==> src/rtl/memory_arbiter.sv <==
`default_nettype none
// ============================================================================
// Module      : memory_arbiter
// Description : Single-port RAM arbiter between the instruction and data
//               request paths of a request unit. Data writes beat data reads,
//               which beat instruction fetches. Each access is latched on
//               leaving IDLE, held until the RAM reports ACCESS or ERROR,
//               and completed with a one-cycle ihit/dhit pulse in RESP.
//               Optional build macro ARB_TIMEOUT_EN adds a per-access wait
//               limit of TIMEOUT_CYCLES cycles, after which the access is
//               abandoned and mem_err is raised.
// Revision    : 1.0 - initial release
// ============================================================================
module memory_arbiter #(
    parameter int TIMEOUT_CYCLES = 16
) (
    input  logic        CLK,
    input  logic        nRST,
    // request unit side
    input  logic        imemREN,
    input  logic        dmemREN,
    input  logic        dmemWEN,
    input  logic [31:0] imemaddr,
    input  logic [31:0] daddr,
    input  logic [31:0] dstore,
    output logic        ihit,
    output logic        dhit,
    output logic [31:0] iload,
    output logic [31:0] dload,
    // RAM side
    input  logic [1:0]  ramstate,
    input  logic [31:0] ramload,
    output logic        ramREN,
    output logic        ramWEN,
    output logic [31:0] ramaddr,
    output logic [31:0] ramstore,
    // status
    output logic        mem_err
);

    // RAM status encoding (FREE, BUSY, ACCESS, ERROR in declaration order)
    localparam logic [1:0] c_RAM_FREE   = 2'd0;
    localparam logic [1:0] c_RAM_BUSY   = 2'd1;
    localparam logic [1:0] c_RAM_ACCESS = 2'd2;
    localparam logic [1:0] c_RAM_ERROR  = 2'd3;

    typedef enum logic [2:0] {
        IDLE = 3'd0,
        IREQ = 3'd1,
        DREQ = 3'd2,
        DWR  = 3'd3,
        RESP = 3'd4
    } state_t;

    state_t      r_state;
    state_t      w_next_state;

    // latched access
    logic [31:0] r_addr;
    logic [31:0] r_store;
    logic        r_is_instr;     // access in flight (and its RESP) belongs to the fetch path

    // read data and status registers
    logic [31:0] r_iload;
    logic [31:0] r_dload;
    logic        r_mem_err;

    // FSM decode
    logic        w_ren;
    logic        w_wen;
    logic        w_ihit;
    logic        w_dhit;
    logic        w_leave_idle;
    logic        w_cap_i;
    logic        w_cap_d;
    logic        w_set_err;
    logic        w_in_req;
    logic        w_ram_done;     // RAM gave a final answer (ACCESS or ERROR) this cycle
    logic        w_timeout;

    // A zero limit would abandon every access before the RAM could answer.
    generate
        if (TIMEOUT_CYCLES < 1) begin : g_bad_timeout_param
        end
    endgenerate

    assign w_in_req   = (r_state == IREQ) || (r_state == DREQ) || (r_state == DWR);
    assign w_ram_done = (ramstate == c_RAM_ACCESS) || (ramstate == c_RAM_ERROR);

`ifdef ARB_TIMEOUT_EN
    localparam int               WAIT_W      = $clog2(TIMEOUT_CYCLES + 1);
    localparam logic [WAIT_W-1:0] c_WAIT_LIM = WAIT_W'(TIMEOUT_CYCLES);

    logic [WAIT_W-1:0] r_wait;
    logic [WAIT_W-1:0] w_wait_inc;

    assign w_wait_inc = r_wait + 1'b1;
    // The cycle that would bring the count to the limit is the last one waited.
    assign w_timeout  = w_in_req && !w_ram_done && (w_wait_inc == c_WAIT_LIM);

    // Wait counter: zero whenever idle so every request state starts fresh.
    always_ff @(posedge CLK or negedge nRST) begin
        if (!nRST) begin
            r_wait <= '0;
        end else if (!w_in_req) begin
            r_wait <= '0;
        end else if (!w_ram_done) begin
            r_wait <= w_wait_inc;
        end
    end
`else
    assign w_timeout = 1'b0;
`endif

    // State register.
    always_ff @(posedge CLK or negedge nRST) begin
        if (!nRST) begin
            r_state <= IDLE;
        end else begin
            r_state <= w_next_state;
        end
    end

    // Next-state and strobe decode.
    always_comb begin
        w_next_state = r_state;
        w_ren        = 1'b0;
        w_wen        = 1'b0;
        w_ihit       = 1'b0;
        w_dhit       = 1'b0;
        w_leave_idle = 1'b0;
        w_cap_i      = 1'b0;
        w_cap_d      = 1'b0;
        w_set_err    = 1'b0;

        case (r_state)
            IDLE: begin
                w_leave_idle = dmemWEN || dmemREN || imemREN;
                if (dmemWEN) begin
                    w_next_state = DWR;
                end else if (dmemREN) begin
                    w_next_state = DREQ;
                end else if (imemREN) begin
                    w_next_state = IREQ;
                end
            end

            IREQ, DREQ, DWR: begin
                w_ren = (r_state != DWR);
                w_wen = (r_state == DWR);
                if (ramstate == c_RAM_ACCESS) begin
                    w_next_state = RESP;
                    w_cap_i      = (r_state == IREQ);
                    w_cap_d      = (r_state == DREQ);
                end else if (ramstate == c_RAM_ERROR) begin
                    w_next_state = IDLE;
                    w_set_err    = 1'b1;
                end else if (w_timeout) begin
                    w_next_state = IDLE;
                    w_set_err    = 1'b1;
                end
                // FREE / BUSY: hold the access as it is
            end

            RESP: begin
                w_ihit       = r_is_instr;
                w_dhit       = !r_is_instr;
                w_next_state = IDLE;
            end

            default: begin
                w_next_state = IDLE;
            end
        endcase
    end

    // Access latch: address, write data and path are frozen when leaving IDLE.
    always_ff @(posedge CLK or negedge nRST) begin
        if (!nRST) begin
            r_addr     <= '0;
            r_store    <= '0;
            r_is_instr <= 1'b0;
        end else if (w_leave_idle) begin
            r_addr     <= (w_next_state == IREQ) ? imemaddr : daddr;
            r_is_instr <= (w_next_state == IREQ);
            if (w_next_state == DWR) begin
                r_store <= dstore;
            end
        end
    end

    // Read data capture on the ACCESS edge; values hold until the next capture.
    always_ff @(posedge CLK or negedge nRST) begin
        if (!nRST) begin
            r_iload <= '0;
            r_dload <= '0;
        end else begin
            if (w_cap_i) begin
                r_iload <= ramload;
            end
            if (w_cap_d) begin
                r_dload <= ramload;
            end
        end
    end

    // Sticky error flag, cleared only by reset.
    always_ff @(posedge CLK or negedge nRST) begin
        if (!nRST) begin
            r_mem_err <= 1'b0;
        end else if (w_set_err) begin
            r_mem_err <= 1'b1;
        end
    end

    assign ihit     = w_ihit;
    assign dhit     = w_dhit;
    assign iload    = r_iload;
    assign dload    = r_dload;
    assign ramREN   = w_ren;
    assign ramWEN   = w_wen;
    assign ramaddr  = r_addr;
    assign ramstore = r_store;
    assign mem_err  = r_mem_err;

    // FREE and BUSY are handled by the hold path; named here for readability.
    logic w_ram_waiting;
    assign w_ram_waiting = (ramstate == c_RAM_FREE) || (ramstate == c_RAM_BUSY);
    logic w_unused;
    assign w_unused = w_ram_waiting;

endmodule
`default_nettype wire

==> config.mk <==
export PLATFORM = ihp-sg13g2
export DESIGN_NAME = memory_arbiter
export DESIGN_NICKNAME = d
export VERILOG_FILES = /design/src/rtl/memory_arbiter.sv
export SDC_FILE = /design/constraint.sdc
export NUM_CORES = 1
export LEC_CHECK = 0
export BUFFER_PORTS_ARGS = -buffer_cell sg13g2_buf_2
export CORE_MARGIN = 20
export CORE_UTILIZATION = 45
export CTS_BUF_LIST = sg13g2_buf_8
export CTS_CLUSTER_DIAMETER = 120
export CTS_CLUSTER_SIZE = 6
export DETAILED_ROUTE_END_ITERATION = 12
export MAX_ROUTING_LAYER = Metal4
export PLACE_DENSITY = 0.77
export SLEW_MARGIN = 40
export SYNTH_ARGS = -nofsm -noshare
export SYNTH_HDL_FRONTEND = slang
export SYNTH_SLANG_ARGS = --single-unit
==> constraint.sdc <==
create_clock -name CLK -period 1.7 [get_ports CLK]
set_clock_uncertainty 0.05 [all_clocks]
set_input_delay 0.255 -clock CLK [delete_from_list [all_inputs] [get_ports CLK]]
set_output_delay 0.255 -clock CLK [all_outputs]
set_load 0.01 [all_outputs]
==> qor.csv, run 1 <==
metric,value,unit
Crit Path Category,reg -> reg,
"Distinct cells, synth",26,
Metal4 wire len,172,microns
"Area growth, synth to finish",35.5,%
initial DRC count,125,
height of the die,191,microns
clock latency at the later pin of the worst-skew pair,0.29,ns
DRC Markers,0,
Routed Metal2 length,12200,microns
post-synthesis xor/xnor area fraction,0,%
die area,36300,sq um
simple-gate share of the synthesized area,2.24,%
"Slew Viols, Final",0,
Placeable Area,22100,sq um
largest net degree at the start of global routing,17,
number of buffers created by CTS,49,
clock sink count,133,
CTS tree,built,
Peak VDD IR,0.0126,V
Critical Path AT,1.70,ns
ys flop type,dfrbpq_1,
PortBufs,267,
"CTS clk-pin slew, worst paths",0.02,ns
TAP cells,0,
Hold Crit Start,ramstate[0],
Cells after DPL,643,
Fin. Hold Viols,0,
crit path from,r_state[1],
final worst-path cycle share,92.7,%
Yosys reg bits,133,
post-synthesis compound-gate area fraction,0.551,%
reg2reg start,r_state[1],
post-route setup TNS,0,ns
post-synthesis cell count,341,
PD cells,1000,nW/um^2
Die Width,191,microns
IO Pins,268,
share of layout cells above drive strength 1,49.1,%
Post-DP HPWL,19200,microns
largest family of logic cells by synthesized area,multiplexers,
routed wire length per instance,34.1,microns
Synthesis Warnings,1,
Vias/cell,5.62,
status,"finished, violations left",
Period minus WS final,1.58,ns
endpoints failing setup,0,
vias in the first global route,4474,
fill count,1068,
antenna violations before repair,0,
vias post-DR,3915,
Hold WC Path Type,in -> reg,
Post-Layout Cell Count,697,
CTS H-tree lvls,5,
failing checks,fanout limit,
drt total wl,23700,microns
Bufs on Longest Clock Path,3,
CP startpoint kind,flop,
cell area after synthesis,10200,sq um
Diodes inserted,0,
first-pass GRT wire length,34500,microns
grt total ovfl,0,
mux share of post-synthesis cell area,28.7,%
Final #Nets,829,
Metal3 Wirelength,11400,microns
first-pass iteration count of the detailed router,4,
RSZ-0062 raised after global routing,no,
Worst Max-Slew Pin Slew,0.380,ns
gr usage total,12.1,%
setup repair bufs after CTS,0,
Antenna Violating Nets Remaining,0,
pins over their fanout limit,1,
worst rel slew slack,84.9,%
Max Cap Viol,0,
"Seq/Total Area, Yosys",63.9,%
Critical Path End Type,flop,
Rows,39,
fmax,635,MHz
post-CTS sizing,0,
CP required,1.83,ns
top layer in use,Metal4,
"Avg Cell Area, Syn",29.9,sq um
Leak,642,nW
CTS Hold Buffers Added,0,
Final Wtd Congestion,0.811,
CP Max Fanout,8,
CTS root buffer,buf_8,
Initial Utilization,46.0,%
syn nets,476,
==> cells by family after synthesis <==
| group | after synthesis |
|---|---|
| flip-flops | 133 |
| buffers and inverters | 20 |
| AND/OR/NAND/NOR | 22 |
| multiplexers | 161 |
| AO/OA/AOI/OAI | 5 |
==> per-stage QoR <==
step	setup slack, ns	area, sq um	total power, mW	utilization (%)	hold slack, ns
floorplan	0.453	10200	9.14	-	0.241
global placement	0.213	12600	10.7	57.0	0.225
CTS	0.116	13800	13.9	62.4	0.0573
detailed placement	0.123	12600	10.8	57.0	0.232
finish	0.125	13800	13.8	62.4	0.0727
global route	0.0416	13800	14.4	62.4	0.0493
==> worst paths after layout <==
path                       slack (ns)  cells past startpoint           end
setup / recovery                 0.12                      8  ramstore[25]
hold / removal                   0.07                      2    r_state[2]
setup reg to reg                 0.12                      8  ramstore[25]
hold reg to reg                  0.23                      1       mem_err
max in group asynchronous        0.92                      3     iload[10]
min in group asynchronous        0.30                      2  ramstore[26]
==> layout by cell type, fill, tap and decap left out <==
master    instances
a22oi_1           1
and3_1            1
mux2_1          158
nor2b_1           4
nor3_1            1
or2_1             1
buf_8            52
nor2_1            2
nor2_2            2
nand2_2           2
buf_4             3
a21o_2            1
inv_1             7
nand2b_1          3
mux2_2            3
dfrbpq_1        133
buf_2           276
buf_1            38
and2_1            1
a21oi_1           1
nor4_1            1
nor3_2            3
o21ai_1           1
nand2_1           1
a21o_1            1
==> sequential cells by signal, summed over array words and instances, names as in the netlist <==
signal / flops
dload: 32
iload: 32
mem_err: 1
r_is_instr: 1
r_state: 3
ramaddr: 32
ramstore: 32
==> metal layers <==
layer	global-route usage (%)	up-vias
Metal1	-	2042
Metal2	20.4	1847
Metal3	14.9	26
Metal4	0	0
Metal5	-	-
==> report_power, final <==
part           switching (mW)  internal [mW]  total (mW)
logic                    1.54           2.26        3.80
clock network            1.01           2.11        3.12
registers               0.535           6.37        6.91
total                    3.09           10.7        13.8
==> cell type report <==
cell class	count	area, sq um	share of cell area [%]
clock inverters	5	27.2	0.197
inverters	2	10.9	0.0788
flip-flops and latches	133	6520	47.2
repair buffers	320	2890	20.9
clock buffers	49	1160	8.37
multi-input cells	188	3210	23.2
==> synthesized netlist by cell type (2+ instances only) <==
| library cell | n | share of area [%] |
|---|---|---|
| nor2_1 | 2 | 0.14 |
| buf_8 | 10 | 2.3 |
| nor2_2 | 2 | 0.21 |
| nand2b_1 | 3 | 0.27 |
| nor2b_1 | 4 | 0.36 |
| inv_1 | 2 | 0.11 |
| buf_1 | 2 | 0.14 |
| nor3_2 | 3 | 0.48 |
| dfrbpq_1 | 133 | 64 |
| mux2_2 | 3 | 0.59 |
| buf_16 | 4 | 1.8 |
| nand2_2 | 2 | 0.21 |
| mux2_1 | 158 | 28 |
==> critical path, stage by stage (launching register included) <==
cell      delay, ns
dfrbpq_1       0.25
nor2_2         0.13
a21o_2         0.15
nand2_2        0.07
nor2_2         0.19
buf_2          0.15
buf_1          0.20
buf_1          0.13
mux2_1         0.16
(Power assumes the default switching activity.)
==> inputs of run 2 (changes only) <==
--- a/config.mk
+++ b/config.mk
@@ -6,7 +6,7 @@
 export NUM_CORES = 1
 export LEC_CHECK = 0
 export BUFFER_PORTS_ARGS = -buffer_cell sg13g2_buf_2
-export CORE_MARGIN = 20
+export CORE_MARGIN = 22
 export CORE_UTILIZATION = 45
 export CTS_BUF_LIST = sg13g2_buf_8
 export CTS_CLUSTER_DIAMETER = 120
==> qor.csv, run 2 (synthesized netlist as in run 1, its figures left out) <==
metric,value,unit,change
TAP cells,0,,unchanged
Initial Utilization,46.0,%,unchanged
DRC Markers,0,,unchanged
endpoints failing setup,0,,unchanged
Rows,39,,unchanged
Placeable Area,22100,sq um,unchanged
Critical Path AT,1.61,ns,was 1.70 ns
Vias/cell,5.55,,was 5.62
most frequent cells in the layout,"buf_2 (274), mux2_1 (158), dfrbpq_1 (133)",,"was buf_2 (276), mux2_1 (158), dfrbpq_1 (133)"
CP max-delay cell,dfrbpq_1,,unchanged
gr usage total,11.7,%,was 12.1%
die area,37800,sq um,was 36300 sq um
fmax,673,MHz,was 635 MHz
worst reg2reg path endpoint,ramaddr[27],,was ramstore[25]
Die Width,195,microns,was 191 microns
"commonest non-fill, non-tap cell in the layout",buf_2,,unchanged
Final Wtd Congestion,0.799,,was 0.811
Final #Nets,827,,was 829
CP startpoint kind,flop,,unchanged
first-pass GRT wire length,35300,microns,was 34500 microns
Worst Max-Slew Pin Slew,0.319,ns,was 0.380 ns
Max Cap Viol,0,,unchanged
crit-path cells,nor3_2 > o21ai_1 > a22oi_1 > buf_8 > buf_1 > mux2_1 > mux2_1,,was nor2_2 > a21o_2 > nand2_2 > nor2_2 > buf_2 > buf_1 > buf_1 > mux2_1
CTS Hold Buffers Added,0,,unchanged
drt total wl,24100,microns,was 23700 microns
Crit path top cell by count,mux2_1,,
Reg2Reg Depth,7,,was 8
Crit Path Category,reg -> reg,,unchanged
PortBufs,267,,unchanged
routed wire length per instance,34.6,microns,was 34.1 microns
Diodes inserted,0,,unchanged
cell family with most CP delay,multiplexers,,was buffers and inverters
CP required,1.82,ns,was 1.83 ns
Fin. Hold Viols,0,,unchanged
largest net degree at the start of global routing,17,,unchanged
CTS H-tree lvls,5,,unchanged
reg2reg start,r_state[1],,unchanged
height of the die,195,microns,was 191 microns
CTS tree,built,,unchanged
vias in the first global route,4531,,was 4474
"Area growth, synth to finish",35.8,%,was 35.5%
Peak VDD IR,0.00660,V,was 0.0126 V
vias post-DR,3854,,was 3915
grt total ovfl,0,,unchanged
initial DRC count,156,,was 125
Leak,648,nW,was 642 nW
number of buffers created by CTS,49,,unchanged
total power,13.8,mW,about the same
Period minus WS final,1.49,ns,was 1.58 ns
PD cells,1000,nW/um^2,about the same
clock sink count,133,,unchanged
Hold Path Depth,2,,unchanged
CP Max Fanout,8,,unchanged
final worst-path cycle share,87.4,%,was 92.7%
Antenna Violating Nets Remaining,0,,unchanged
share of layout cells above drive strength 1,49.1,%,about the same
CTS root buffer,buf_8,,unchanged
reg2reg setup slack,0.21,ns,was 0.12 ns
"Buf+Inv Stages, Crit Path",2,,was 3
"Core Util, Final",62.5,%,was 62.4%
status,"finished, violations left",,unchanged
antenna violations before repair,0,,unchanged
IO Pins,268,,unchanged
"Slew Viols, Final",0,,unchanged
WHS Endpoint,r_state[2],,unchanged
failing checks,fanout limit,,unchanged
post-route setup TNS,0,ns,unchanged
Hold Crit Start,ramstate[0],,unchanged
CP peak stage delay,0.23,ns,was 0.25 ns
"CTS clk-pin slew, worst paths",0.02,ns,about the same
Hold WC Path Type,in -> reg,,unchanged
worst rel slew slack,87.3,%,was 84.9%
Critical Path End Type,flop,,unchanged
RSZ-0062 raised after global routing,no,,unchanged
Bufs on Longest Clock Path,3,,unchanged
first-pass iteration count of the detailed router,5,,was 4
Post-DP HPWL,19800,microns,was 19200 microns
post-CTS sizing,0,,unchanged
pins over their fanout limit,1,,unchanged
setup repair bufs after CTS,0,,unchanged
clock latency at the later pin of the worst-skew pair,0.30,ns,was 0.29 ns
run 2: worst max-delay path by stage:
stage                    start           to  slack, ns  cells after the start
detailed placement     dmemWEN   ramaddr[6]       0.15                      8
floorplan              dmemWEN  ramaddr[10]       0.45                      7
CTS                 r_state[1]  ramaddr[27]       0.22                      7
global placement       dmemWEN  ramaddr[27]       0.19                      8
finish              r_state[1]  ramaddr[27]       0.21                      7
global route        r_state[1]  ramaddr[27]       0.13                      7
run 2: metrics by stage:
| step | hold slack [ns] | setup slack [ns] | cell area, sq um | std cells |
|---|---|---|---|---|
| 2_1_floorplan | 0.241 | 0.453 | 10200 | 341 |
| 3_3_place_gp | 0.227 | 0.192 | 12700 | 641 |
| 3_5_place_dp | 0.229 | 0.152 | 12700 | 641 |
| 4_1_cts | 0.0639 | 0.219 | 13800 | 695 |
| 5_1_grt | 0.0581 | 0.130 | 13800 | 695 |
| 6_report | 0.0708 | 0.214 | 13800 | 695 |
run 2: area by class of cell:
class | instances | area, sq um
Sequential cell | 133 | 6520
Fill cell | 1027 | 8310
Multi-Input combinational cell | 188 | 3210
Timing Repair Buffer | 318 | 2920
Clock inverter | 5 | 27.2
Clock buffer | 49 | 1160
Inverter | 2 | 10.9
run 2: power by group:
part / internal [mW] / switching (mW)
sequential: 6.37 / 0.534
clock: 2.11 / 0.988
combinational: 2.25 / 1.58
total: 10.7 / 3.10
run 2: worst reg2reg max path, stage delays in order (launching register included):
cell	delay [ns]
dfrbpq_1	0.23
nor3_2	0.13
o21ai_1	0.13
a22oi_1	0.15
buf_8	0.12
buf_1	0.21
mux2_1	0.22
mux2_1	0.12
run 2: per-layer routing:
metal	global-route usage [%]	wire length, microns	share of wire (%)	vias up
Metal1	-	-	-	2032
Metal2	18.6	11800	49	1808
Metal3	15.3	12100	50	14
Metal4	0	98	0.41	0
Metal5	-	0	0	-
==> inputs of run 3 (changes only) <==
--- a/config.mk
+++ b/config.mk
@@ -14,6 +14,7 @@
 export DETAILED_ROUTE_END_ITERATION = 12
 export MAX_ROUTING_LAYER = Metal4
 export PLACE_DENSITY = 0.77
+export SETUP_SLACK_MARGIN = 0.5
 export SLEW_MARGIN = 40
 export SYNTH_ARGS = -nofsm -noshare
 export SYNTH_HDL_FRONTEND = slang
==> qor.csv, run 3 (synthesized netlist as in run 1, its figures left out) <==
metric,value,unit,change
CP startpoint kind,flop,,unchanged
Final Wtd Congestion,0.788,,was 0.799
final worst-path cycle share,74.8,%,was 87.4%
IO Pins,268,,unchanged
routed wire length per instance,34.6,microns,about the same
fill count,1003,,was 1027
Cells after DPL,645,,was 641
RSZ-0062 raised after global routing,yes,,was no
vias in the first global route,4455,,was 4531
Vias/cell,5.50,,was 5.55
TAP cells,0,,unchanged
first-pass GRT wire length,35900,microns,was 35300 microns
Antenna Violating Nets Remaining,0,,unchanged
Period minus WS final,1.27,ns,was 1.49 ns
Max Cap Viol,0,,unchanged
Final #Nets,850,,was 827
CTS root buffer,buf_8,,unchanged
Power Internal,11.1,mW,was 10.7 mW
clock latency at the later pin of the worst-skew pair,0.29,ns,was 0.30 ns
CTS Hold Buffers Added,0,,unchanged
crit path from,r_state[0],,was r_state[1]
"commonest non-fill, non-tap cell in the layout",buf_2,,unchanged
Initial Utilization,46.0,%,unchanged
clock sink count,133,,unchanged
"CTS clk-pin slew, worst paths",0.02,ns,about the same
CP required,1.82,ns,about the same
Worst Max-Slew Pin Slew,0.242,ns,was 0.319 ns
Placeable Area,22100,sq um,unchanged
Hold WC Path Type,in -> reg,,unchanged
worst reg2reg path endpoint,ramaddr[28],,was ramaddr[27]
CP Max Fanout,8,,unchanged
PD cells,997,nW/um^2,was 1000 nW/um^2
Reg2Reg Depth,7,,unchanged
first-pass iteration count of the detailed router,4,,was 5
number of buffers created by CTS,49,,unchanged
pins over their fanout limit,1,,unchanged
Fin. Hold Viols,0,,unchanged
fmax,786,MHz,was 673 MHz
Bufs on Longest Clock Path,3,,unchanged
P_sw,3.20,mW,was 3.10 mW
reg2reg start,r_state[0],,was r_state[1]
worst rel slew slack,90.3,%,was 87.3%
antenna violations before repair,0,,unchanged
die area,37800,sq um,unchanged
Peak VDD IR,0.0104,V,was 0.00660 V
Critical Path AT,1.39,ns,was 1.61 ns
Rows,39,,unchanged
endpoints failing setup,0,,unchanged
post-route setup TNS,0,ns,unchanged
Diodes inserted,0,,unchanged
failing checks,fanout limit,,unchanged
sw frac,22.4,%,about the same
Post-DP HPWL,19500,microns,was 19800 microns
PortBufs,267,,unchanged
CTS H-tree lvls,5,,unchanged
Critical Path End Type,flop,,unchanged
grt total ovfl,0,,unchanged
height of the die,195,microns,unchanged
"Area growth, synth to finish",40.5,%,was 35.8%
Seq pwr share,48.5,%,was 49.9%
Metal4 wire len,183,microns,was 98 microns
DRC Markers,0,,unchanged
Logic pwr share,29.7,%,was 27.7%
Metal3 Wirelength,11600,microns,was 12100 microns
Die Width,195,microns,unchanged
Hold Crit Start,ramstate[0],,unchanged
Leak,628,nW,was 648 nW
most frequent cells in the layout,"buf_2 (280), mux2_1 (158), dfrbpq_1 (130)",,"was buf_2 (274), mux2_1 (158), dfrbpq_1 (133)"
share of layout cells above drive strength 1,51.4,%,was 49.1%
reg2reg setup slack,0.43,ns,was 0.21 ns
largest net degree at the start of global routing,17,,unchanged
vias post-DR,3949,,was 3854
end point of the critical path,ramaddr[28],,was ramaddr[27]
Clk pwr share,21.8,%,was 22.4%
drt total wl,24800,microns,was 24100 microns
status,"finished, violations left",,unchanged
total power,14.3,mW,was 13.8 mW
initial DRC count,128,,was 156
gr usage total,11.8,%,was 11.7%
CTS tree,built,,unchanged
Post-Layout Cell Count,718,,was 695
Crit Path Category,reg -> reg,,unchanged
"Slew Viols, Final",0,,unchanged
Routed Metal2 length,13000,microns,was 11800 microns
==> run 3: timing repair <==
item,CTS,global route
pin swaps,5,4
gates resized for setup,32,20
setup buffers,12,7
cloned,0,0
endpoints found under the setup margin,125,120
==> run 3: routing by layer <==
metal	up-vias	GRT usage, %	share of wire, %
Metal1	2086	-	-
Metal4	0	0	0.74
Metal3	40	14.3	47
Metal5	-	-	0
Metal2	1823	20.5	53
==> run 3: worst min-delay path by stage <==
stage | end | slack, ns | depth (start not counted)
final | r_state[2] | 0.08 | 2
after detailed placement | mem_err | 0.24 | 1
after floorplan | mem_err | 0.24 | 1
after global placement | mem_err | 0.23 | 1
after global routing | ramstore[4] | 0.07 | 2
after CTS | r_state[2] | 0.07 | 2
==> run 3: stage by stage <==
step                      instance area (sq um)  hold WS [ns]  setup WS, ns  utilization (%)
after floorplan                           10200         0.241         0.470                -
after global placement                    12600         0.233         0.210             56.9
after detailed placement                  12600         0.240         0.156             56.9
after CTS                                 14100        0.0689         0.463             63.9
after global routing                      14300        0.0656         0.383             64.7
final                                     14300        0.0821         0.428             64.7
==> run 3: layout make-up <==
type | count | area [sq um] | area share, %
inverters | 2 | 12.7 | 0.0887
clock inverters | 5 | 27.2 | 0.190
multi-input cells | 188 | 3240 | 22.6
repair buffers | 341 | 3370 | 23.5
flip-flops and latches | 133 | 6520 | 45.5
clock buffers | 49 | 1160 | 8.07
==> run 3: worst max-delay path, cell delays in order (launching register included) <==
cell and delay, ns:
dfrbpq_2 0.20, nor3_2 0.11, o21ai_1 0.10, a22oi_1 0.15, buf_8 0.16, buf_16 0.09
mux2_1 0.16, mux2_1 0.12
==> run 3: power by group through the flow <==
stage               sequential (mW)  clock, mW  combinational, mW
floorplan                      7.12          0               2.03
global placement               6.91          0               3.74
detailed placement             6.94          0               3.81
CTS                            6.94       3.15               4.16
global route                   7.04       3.31               4.51
finish                         6.92       3.11               4.23
